==> src/rtl/core_buf_exchange_pkg.sv <==
// Shared constants and state encoding for the multicore buffer-exchange hub.
// BUF_W and IDX_W are also used by the processor top's buffer ports.
package core_buf_exchange_pkg;

  localparam int BUF_W = 32;
  localparam int IDX_W = 5;

  typedef enum logic {
    COLLECT = 1'b0,
    READY   = 1'b1
  } state_e;

endpackage

==> src/rtl/core_buf_exchange_buf_bank_entry.sv <==
// One core's bank slot: a pair of captured words plus a valid bit.
// Only the first capture after a clear is kept; clear drops valid but keeps the data.
module core_buf_exchange_buf_bank_entry
  import core_buf_exchange_pkg::*;
(
  input  logic             Clk,
  input  logic             Reset,
  input  logic             cap_en,
  input  logic             clr,
  input  logic [BUF_W-1:0] val_1_in,
  input  logic [BUF_W-1:0] val_2_in,
  output logic [BUF_W-1:0] word_1,
  output logic [BUF_W-1:0] word_2,
  output logic             valid
);

  always_ff @(posedge Clk or negedge Reset) begin
    if (!Reset) begin
      word_1 <= '0;
      word_2 <= '0;
      valid  <= 1'b0;
    end else if (clr) begin
      valid <= 1'b0;
    end else if (cap_en && !valid) begin
      word_1 <= val_1_in;
      word_2 <= val_2_in;
      valid  <= 1'b1;
    end
  end

endmodule

==> src/rtl/core_buf_exchange.sv <==
// Multicore barrier and data-exchange hub: captures each core's word pair, raises
// all_buf_flags once every core has published, and serves bank reads per core.
module core_buf_exchange
  import core_buf_exchange_pkg::*;
#(
  parameter int NCORES  = 4,
  parameter int EPOCH_W = 8
) (
  input  logic                    Clk,
  input  logic                    Reset,
  input  logic [NCORES*BUF_W-1:0] buf_val_1_in,
  input  logic [NCORES*BUF_W-1:0] buf_val_2_in,
  input  logic [NCORES-1:0]       buf_flag_in,
  input  logic [NCORES*IDX_W-1:0] buf_val_1_addr,
  input  logic [NCORES*IDX_W-1:0] buf_val_2_addr,
  output logic [NCORES*BUF_W-1:0] buf_val_1_select,
  output logic [NCORES*BUF_W-1:0] buf_val_2_select,
  output logic                    all_buf_flags,
  output logic [EPOCH_W-1:0]      epoch
);

  state_e             state_q, state_d;
  logic [EPOCH_W-1:0] epoch_q, epoch_d;
  logic               clr;
  logic [NCORES-1:0]  valid;
  logic [NCORES-1:0]  capture_mask;
  logic [BUF_W-1:0]   bank1 [NCORES];
  logic [BUF_W-1:0]   bank2 [NCORES];

  // The bank is frozen while READY, so captures are only offered in COLLECT.
  assign capture_mask = (state_q == COLLECT) ? (buf_flag_in & ~valid) : '0;

  always_ff @(posedge Clk or negedge Reset) begin
    if (!Reset) begin
      state_q <= COLLECT;
      epoch_q <= '0;
    end else begin
      state_q <= state_d;
      epoch_q <= epoch_d;
    end
  end

  always_comb begin
    state_d = state_q;
    epoch_d = epoch_q;
    clr     = 1'b0;
    case (state_q)
      COLLECT: begin
        if (&(valid | capture_mask)) state_d = READY;
      end
      READY: begin
        // Only an all-low flag vector releases the barrier.
        if (buf_flag_in == '0) begin
          state_d = COLLECT;
          clr     = 1'b1;
          epoch_d = epoch_q + EPOCH_W'(1);
        end
      end
      default: state_d = COLLECT;
    endcase
  end

  for (genvar g = 0; g < NCORES; g++) begin : g_bank
    core_buf_exchange_buf_bank_entry u_entry (
      .Clk      (Clk),
      .Reset    (Reset),
      .cap_en   (capture_mask[g]),
      .clr      (clr),
      .val_1_in (buf_val_1_in[g*BUF_W +: BUF_W]),
      .val_2_in (buf_val_2_in[g*BUF_W +: BUF_W]),
      .word_1   (bank1[g]),
      .word_2   (bank2[g]),
      .valid    (valid[g])
    );
  end

  // Out-of-range indices match no entry and therefore read as zero.
  always_comb begin
    buf_val_1_select = '0;
    buf_val_2_select = '0;
    for (int i = 0; i < NCORES; i++) begin
      for (int j = 0; j < NCORES; j++) begin
        if (buf_val_1_addr[i*IDX_W +: IDX_W] == IDX_W'(j))
          buf_val_1_select[i*BUF_W +: BUF_W] = bank1[j];
        if (buf_val_2_addr[i*IDX_W +: IDX_W] == IDX_W'(j))
          buf_val_2_select[i*BUF_W +: BUF_W] = bank2[j];
      end
    end
  end

  assign all_buf_flags = (state_q == READY);
  assign epoch         = epoch_q;

endmodule

==> config.mk <==
export PLATFORM = asap7
export DESIGN_NAME = core_buf_exchange
export DESIGN_NICKNAME = d
export VERILOG_FILES = /design/src/rtl/core_buf_exchange_pkg.sv /design/src/rtl/core_buf_exchange_buf_bank_entry.sv /design/src/rtl/core_buf_exchange.sv
export SDC_FILE = /design/constraint.sdc
export NUM_CORES = 1
export LEC_CHECK = 0
export ABC_AREA = 0
export BUFFER_PORTS_ARGS = -buffer_cell BUFx2_ASAP7_75t_R
export CAP_MARGIN = 20
export CORE_MARGIN = 1.2
export CORE_UTILIZATION = 55
export CORNER = BC
export CTS_CLUSTER_SIZE = 16
export DETAILED_ROUTE_END_ITERATION = 7
export PLACE_DENSITY = 0.83
export SLEW_MARGIN = 20
export SYNTH_ARGS = -nofsm -noshare
export SYNTH_HDL_FRONTEND = slang
export SYNTH_HIERARCHICAL = 1
export SYNTH_MINIMUM_KEEP_SIZE = 0
export SYNTH_SLANG_ARGS = --single-unit
==> constraint.sdc <==
# times in ps, capacitances in fF
create_clock -name Clk -period 330 [get_ports Clk]
set_clock_uncertainty 5 [all_clocks]
set_input_delay 33 -clock Clk [delete_from_list [all_inputs] [get_ports Clk]]
set_output_delay 33 -clock Clk [all_outputs]
set_load 1 [all_outputs]
-- Word-level counts from Yosys, hierarchy flattened
Index checks and enable logic that the tools add are counted.
- output and inout port bits: 265
- register bits: 269
- bits of input ports: 302
- word-level logic and storage cells: 117
- $add $sub $neg: 1
- bitwise logic cells: 5
- multiplexer cells: 46
- eq/ne operators: 24
- reduce and logical (&&, ||, !) cells: 27
- operators by type and width (kind ; count):
    two-way mux 32 bit ; 32
    equality test 5 x 2 -> 1 bit, second input constant ; 16
    equality test 5 x 1 -> 1 bit, second input constant ; 8
    logical NOT 5 bit ; 8
    two-way mux 1 bit ; 12
    AND reduction 2 bit ; 5
    adder 8 x 1 -> 8 bit, second input constant ; 1
    nonzero test 2 bit ; 4
    AND 4 bit ; 1
    logical AND 1 bit ; 4
    logical NOT 1 bit ; 4
    logical NOT 4 bit ; 1
    two-way mux 4 bit ; 1
    NOT 4 bit ; 1
    bitwise OR 4 bit ; 1
    AND reduction 4 bit ; 1
    NOT 1 bit ; 2
    one-hot mux 1 bit (2 select lines) ; 1

-- Logic depth before layout (Yosys ltp)
Gate-level depths: netlist of the first run.
- word-level depth: 7
- depth in mapped cells: 8
- gate-level depth less buffers: 6

-- Cells and area by module
Netlist of the first run, hierarchy kept.
- modules (own cells, without submodules) (module ; cells an instance ; times used ; area an instance (um^2)):
    core_buf_exchange_buf_bank_entry ; 291 ; 4 ; 42.880
    core_buf_exchange ; 852 ; 1 ; 97.088

-- Least setup slack after synthesis of the first run
OpenSTA, ideal clock, no wires.
- path type: flip-flop to flip-flop
- start point: register state_q, in the netlist all_buf_flags
- end point: register g_bank[2].u_entry.word_1[7]
- arrival: 200.0 ps
- stages on the path, launching flop included: 8
- setup slack: 119.7 ps
- buffers on the path: 2
- cell sequence: DFFASRHQNx1 -> OR5x1 -> INVx1 -> INVx1 -> BUFx3 -> BUFx3 -> AND4x1 -> AO21x2
- word-level cells in the longest chain between the ends: 3
- elaborated cells on any way between the ends: 5
- ends and longest elaborated chain (element ; RTL line ; RTL):
    start: declaration ; core_buf_exchange.sv:22 ; state_e state_q, state_d;
    start signal: assignment ; core_buf_exchange.sv:38 ; state_q <= state_d;
    two-way mux 1 bit ; core_buf_exchange.sv:47 ; case (state_q)
    via clr ; core_buf_exchange.sv:24 ; logic clr;
    NOT 1 bit (no line) ; n/a ;
    AND reduction 2 bit (no line) ; n/a ;
    end signal: assignment ; core_buf_exchange_buf_bank_entry.sv:25 ; word_1 <= val_1_in;
    end: declaration ; core_buf_exchange_buf_bank_entry.sv:12 ; output logic [BUF_W-1:0] word_1,
The timed path passes the listed nets, and every way through them passes these cells.
A chain may end at the register's enable or synchronous reset.

-- Worst setup path in the final report of the first run
- start point: input buf_val_1_addr[10]
- end point: output buf_val_1_select[67]
- word-level cells in the longest chain between the ends: 5
- elaborated cells on any way between the ends: 8
- ends and longest elaborated chain (element ; RTL line ; RTL):
    start: declaration ; core_buf_exchange.sv:14 ; input logic [NCORES*IDX_W-1:0] buf_val_1_addr,
    logical NOT 5 bit ; core_buf_exchange.sv:83 ; if (buf_val_1_addr[i*IDX_W +: IDX_W] == IDX_W'(j))
    two-way mux 32 bit (3 in series) ; core_buf_exchange.sv:83 ;
    two-way mux 32 bit * ; core_buf_exchange.sv:83 ;
    end: declaration ; core_buf_exchange.sv:16 ; output logic [NCORES*BUF_W-1:0] buf_val_1_select,
Every way passes the cells marked *; elsewhere a longest branch is shown, timed or not.

==> impl_metrics.json, run 1 <==
{
  "initial_core_util_pct": 55.7,
  "cp-start-kind": "input port",
  "dieWidth_um": 24.5,
  "worst_slack_ps": 44.8,
  "finalHoldViolCount": 0,
  "grt_pass1_vias": 28061,
  "root_buffer": "BUFx8",
  "path_buf_inv": 3,
  "worstPathRequired_ps": 292,
  "drive_gt1_share_pct": 42.8,
  "netlist-cell-type-count": 31,
  "synthFlopType": "DFFASRHQNx1",
  "tritoncts": "done",
  "cellLeakagePower_nw": 191,
  "die_area_um2": 600,
  "synth_top_area_share_pct": 38.0,
  "worst_pin_slew_ps": 212,
  "setup_viol": 0,
  "arrival_ps": 247,
  "vias": 31658,
  "post-place-cells": 2853,
  "crit_top_cell": "BUFx2",
  "area_growth_pct": 33.5,
  "postRouteAntennaNets": 0,
  "pwr-share-clk_pct": 16.3,
  "peakVddDrop_mv": 10.8,
  "fmax_ghz": 3.51,
  "min_period_over_period_pct": 86.4,
  "p_int_mw": 3.77,
  "drc": 0,
  "fill_cells": 2049,
  "synth_top_cell_by_area": "DFFASRHQNx1",
  "cpPeakStageDelay_ps": 58,
  "cts_setup_buffers": 0,
  "outcome": "finished, final reports clean",
  "cts_sinks": 269,
  "antenna_cells": 0,
  "hp-class": "input port to register",
  "dp_slack_ps": 61.2,
  "yosys_warnings": 36,
  "max_slew_margin_pct": 33.7,
  "synth_most_common_cell": "INVx1",
  "pwr-share-comb_pct": 46.4,
  "cp_top_family": "buffers and inverters",
  "finalNetCount": 3532,
  "path_cells": "BUFx2 -> INVx2 -> NOR2x1 -> AO222x2 -> AO21x1 -> BUFx2",
  "fin_crit_ps": 285,
  "io_pins": 567,
  "yosys-top-cells-area": "DFFASRHQNx1 38%, AND4x1 10%, AO22x1 8.4%, AO32x1 8.2%, AO221x1 7.8%",
  "critPathKind": "input port to primary output",
  "grt_remaining_overflow": 0,
  "first_pass_iters": 7,
  "clk_pin_slew_worst_paths_ps": 11,
  "slowest_stage": "NOR2x1",
  "grt_usage_pct": 22.1,
  "htreeDepth": 1,
  "avgSynthCellArea_um2": 0.133,
  "finalPower_mw": 6.26,
  "hold_buffers": 517,
  "maxCapViolations": 0,
  "avgViaCountPerCell": 9.33,
  "layoutNonFillerInstCount": 3392,
  "fp-row-count": 81,
  "wl_per_cell_um": 3.45,
  "synthCells": 2016,
  "whs_ps": 3.17,
  "async_flop_share_pct": 100,
  "p_sw_mw": 2.49,
  "clk_latency_ps": 69,
  "ys_top_cells_by_count": "294 x INVx1, 269 x DFFASRHQNx1, 265 x AND4x1, 204 x AO21x1, 188 x AO32x1",
  "grt_pass1_wl_um": 16400,
  "rsz0062_at_grt": "false",
  "die_h_um": 24.5,
  "power_density_nw_per_um2": 17500,
  "seqPwrFrac_pct": 37.4,
  "fp.coreArea_um2": 482,
  "worstSetupEndpointType": "primary output",
  "numCtsBuffers": 20,
  "power.share.switching_pct": 39.8,
  "cp_max_fo": 18,
  "port_buffers": 566,
  "place_congestion": 0.631,
  "seq_area_frac_synth_pct": 38.0,
  "hpwl_um": 7380,
  "routed_wirelength_um": 11700,
  "drtIter0Drc": 1640,
  "synth-seq-cells": 269,
  "synth_area_um2": 269,
  "clk_path_buf_depth": 3,
  "grt_start_max_net_pins": 77,
  "ctsResizeCount": 0,
  "tns_ps": 0,
  "final-max-slew-violation-count": 0
}
## layout make-up
class                      count  area, um2  area share (%)
inverter                     299       13.3            3.69
tap                          162       4.72            1.32
timing repair buffer        1152       86.1            24.0
tie                          269       11.8            3.28
clock buffer                  22       6.53            1.82
multi-input combinational   1219        134            37.5
sequential                   269        102            28.4
## placed cells by master (no fill, tap or decap)
cell	instances
AND2x2	8
OR5x1	1
AO22x1	172
BUFx6f	18
XNOR2x1	2
OR4x1	4
OA21x2	4
AO222x2	3
NOR2x1	15
INVx2	4
BUFx8	3
OR2x2	110
OR3x4	1
AO221x1	144
INVx1	291
BUFx2	1082
TIEHIx1	269
AND4x1	265
AO32x1	188
BUFx12	1
AO21x2	60
XNOR2x2	3
BUFx16f	18
BUFx5	1
OR3x1	2
OR3x2	5
OA222x2	1
NOR3x1	6
AO21x1	204
DFFASRHQNx1	269
AND3x2	4
AND3x1	14
BUFx3	51
OAI21x1	2
INVx3	4
OR4x2	1
## stage by stage
stage	utilization, %	instance area, um2
CTS	74.4	359
global placement	65.3	314
detailed placement	65.3	314
finish	74.4	359
global route	74.4	359
floorplan	-	280
## worst paths after layout
path	from	end	slack (ps)	depth (start not counted)
worst min-delay path	buf_flag_in[1]	epoch[0]	3	3
max in group asynchronous	Reset	g_bank[3].u_entry/valid	214	5
min in group asynchronous	Reset	g_bank[0].u_entry/word_2[27]	7	4
worst max register to register	all_buf_flags	g_bank[3].u_entry/word_2[22]	50	5
worst max-delay path	buf_val_1_addr[10]	buf_val_1_select[67]	45	6
worst min register to register	epoch[7]	epoch[7]	37	2
## worst register-to-register path: stages, from the launching register on
cell and delay (ps):
DFFASRHQNx1 56, OR5x1 45, INVx1 37, OR3x2 51
BUFx6f 43, AO21x2 25
## power by group through the flow
stage	Sequential (mW)	Combinational, mW	Clock [mW]
global placement	2.35	2.57	0
detailed placement	2.36	2.62	0
global route	2.36	2.94	1.04
CTS	2.33	2.76	1.00
floorplan	2.33	2.09	0
finish	2.34	2.90	1.02
## cells by family after synthesis
logic type / share of synthesized area [%]
AO/OA/AOI/OAI: 33.8
XOR/XNOR: 0.309
buffers and inverters: 12.0
flip-flops: 38.0
other: 0.0814
AND/OR/NAND/NOR: 15.9
## flip-flops by register name (all words and copies together), names as in the netlist
register and count:
all_buf_flags 1, epoch 8, g_bank.u_entry/valid 4, g_bank.u_entry/word_1 128, g_bank.u_entry/word_2 128
## per-layer routing
| layer | vias up | track usage [%] | wire, um |
|---|---|---|---|
| M7 | - | 0.122 | 7 |
| M6 | 4 | 0.196 | 44 |
| M5 | 76 | 9.36 | 999 |
| M4 | 1256 | 12.7 | 2940 |
| M3 | 5473 | 43.5 | 5190 |
| M2 | 14974 | 43.6 | 2520 |
| M1 | 9875 | - | - |
Power figures use the tool's default switching activity.
==> inputs of run 2 (changes only) <==
==> constraint.sdc (replaced) <==
# times in ps, capacitances in fF
create_clock -name Clk -period 330 [get_ports Clk]
set_clock_uncertainty 5 [all_clocks]
set_input_delay 33 -clock Clk [delete_from_list [all_inputs] [get_ports Clk]]
set_output_delay 33 -clock Clk [all_outputs]
set_load 2 [all_outputs]
==> run 2 against run 1 <==
  * Clock-buffer cell count stayed put
  * Utilization hardly changed
  * Combinational power is 2% higher
  * Fmax is 2.1% lower
  * Non-clock buffer count is 3 higher
  * Die area stayed put
  * Global-route usage is 0.24 points higher
  * Largest power group unchanged
  * Sequential share of layout area hardly changed
  * First-iteration DRC count is 3.2% higher
==> impl_metrics.json, run 2 (synthesis gave the netlist of run 1 again) <==
{
  "tns_ps": 0,
  "finalPower_mw": 6.31,
  "dp_slack_ps": 58.3,
  "numCtsBuffers": 20,
  "max_slew_margin_pct": 36.5,
  "r2r_setup_slack_ps": 47,
  "postRouteAntennaNets": 0,
  "critPathKind": "input port to primary output",
  "vias": 31842,
  "avgViaCountPerCell": 9.38,
  "finalHoldViolCount": 0,
  "root_buffer": "BUFx8",
  "regArea_um2": 102,
  "die_area_um2": 600,
  "multiInputGateArea_um2": 134,
  "cp_max_fo": 18,
  "tritoncts": "done",
  "port_buffers": 566,
  "peakVddDrop_mv": 12.3,
  "area_growth_pct": 33.5,
  "dieWidth_um": 24.5,
  "drtIter0Drc": 1692,
  "cp-start-kind": "input port",
  "grt_pass1_wl_um": 16700,
  "hold_depth": 5,
  "ctsResizeCount": 0,
  "hp-class": "input port to register",
  "worst_slack_ps": 38.7,
  "first_pass_iters": 5,
  "rsz0062_at_grt": "false",
  "clk_path_buf_depth": 3,
  "grt_usage_pct": 22.3,
  "setup_viol": 0,
  "wl_m2_um": 2430,
  "worst_pin_slew_ps": 203,
  "worstHoldStart": "buf_val_1_in[107]",
  "grt_remaining_overflow": 0,
  "mostFrequentLayoutCell": "BUFx2",
  "drive_gt1_share_pct": 42.8,
  "mostFrequentLayoutCells": "1081 x BUFx2, 291 x INVx1, 269 x DFFASRHQNx1, 269 x TIEHIx1, 265 x AND4x1",
  "worstSetupEndpointType": "primary output",
  "outcome": "finished, final reports clean",
  "routed_wirelength_um": 11800,
  "htreeDepth": 1,
  "drc": 0,
  "r2r-end": "g_bank[0].u_entry/word_1[1]",
  "initial_core_util_pct": 55.7,
  "grt_pass1_vias": 28710,
  "whs_ps": 3.86,
  "fill_cells": 2055,
  "wl_m4_um": 3060,
  "fp-row-count": 81,
  "cellLeakagePower_nw": 190,
  "arrival_ps": 253,
  "wl_m3_um": 5170,
  "clk_pin_slew_worst_paths_ps": 12,
  "cts_sinks": 269,
  "reg2reg_depth": 6,
  "die_h_um": 24.5,
  "finalNetCount": 3535,
  "final-max-slew-violation-count": 0,
  "antenna_cells": 0,
  "worstPathRequired_ps": 292,
  "fp.coreArea_um2": 482,
  "r2r_start": "all_buf_flags",
  "fmax_ghz": 3.43,
  "fin_crit_ps": 291,
  "power_density_nw_per_um2": 17600,
  "clk_latency_ps": 68,
  "wl_per_cell_um": 3.47,
  "dr.max_layer_used": "M7",
  "place_congestion": 0.627,
  "worst_hold_path.endpoint": "g_bank[3].u_entry/word_1[11]",
  "io_pins": 567,
  "min_period_over_period_pct": 88.3,
  "maxCapViolations": 0,
  "grt_start_max_net_pins": 66,
  "hpwl_um": 7380
}
run 2: area by class of cell:
| type | instances | share of cell area [%] |
|---|---|---|
| Clock buffer | 22 | 1.82 |
| Inverter | 299 | 3.69 |
| Multi-Input combinational cell | 1219 | 37.5 |
| Sequential cell | 269 | 28.4 |
| Tap cell | 162 | 1.32 |
| Tie cell | 269 | 3.28 |
| Timing Repair Buffer | 1155 | 24.0 |
run 2: critical path, cell delays in order:
cell	delay [ps]
BUFx2	29
INVx2	39
NOR2x1	59
AO222x2	45
AO21x1	16
BUFx2	16
run 2: power by group:
| group | switching [mW] | internal (mW) |
|---|---|---|
| clock network | 0.459 | 0.559 |
| logic | 1.87 | 1.08 |
| registers | 0.216 | 2.13 |
run 2: metal layers:
metal / up-vias / track usage (%)
M7: - / 0.151
M6: 6 / 0.0309
M5: 74 / 10.1
M4: 1255 / 14.1
M3: 5686 / 43.4
M2: 14939 / 43.1
M1: 9882 / -
run 2: worst max-delay path by stage:
stage	from	endpoint	cells after the start
floorplan	all_buf_flags	g_bank[2].u_entry/word_1[7]	7
global placement	buf_val_1_addr[10]	buf_val_1_select[67]	6
detailed placement	buf_val_1_addr[10]	buf_val_1_select[67]	6
CTS	buf_val_1_addr[10]	buf_val_1_select[67]	6
global route	buf_val_1_addr[10]	buf_val_1_select[67]	6
finish	buf_val_1_addr[10]	buf_val_1_select[67]	6
run 2: stage by stage:
| stage | util (%) | cells | instance area (um2) |
|---|---|---|---|
| after CTS | 74.4 | 3395 | 359 |
| final | 74.4 | 3395 | 359 |
| after detailed placement | 65.3 | 2857 | 315 |
| after floorplan | - | 2280 | 280 |
| after global routing | 74.4 | 3395 | 359 |
| after global placement | 65.3 | 2857 | 315 |
run 2: repair_timing:
| item | 4_1_cts | 5_1_grt |
|---|---|---|
| hold buffers | 516 | 0 |
| endpoints found under the hold margin | 310 | 0 |
| setup buffers | 0 | 0 |
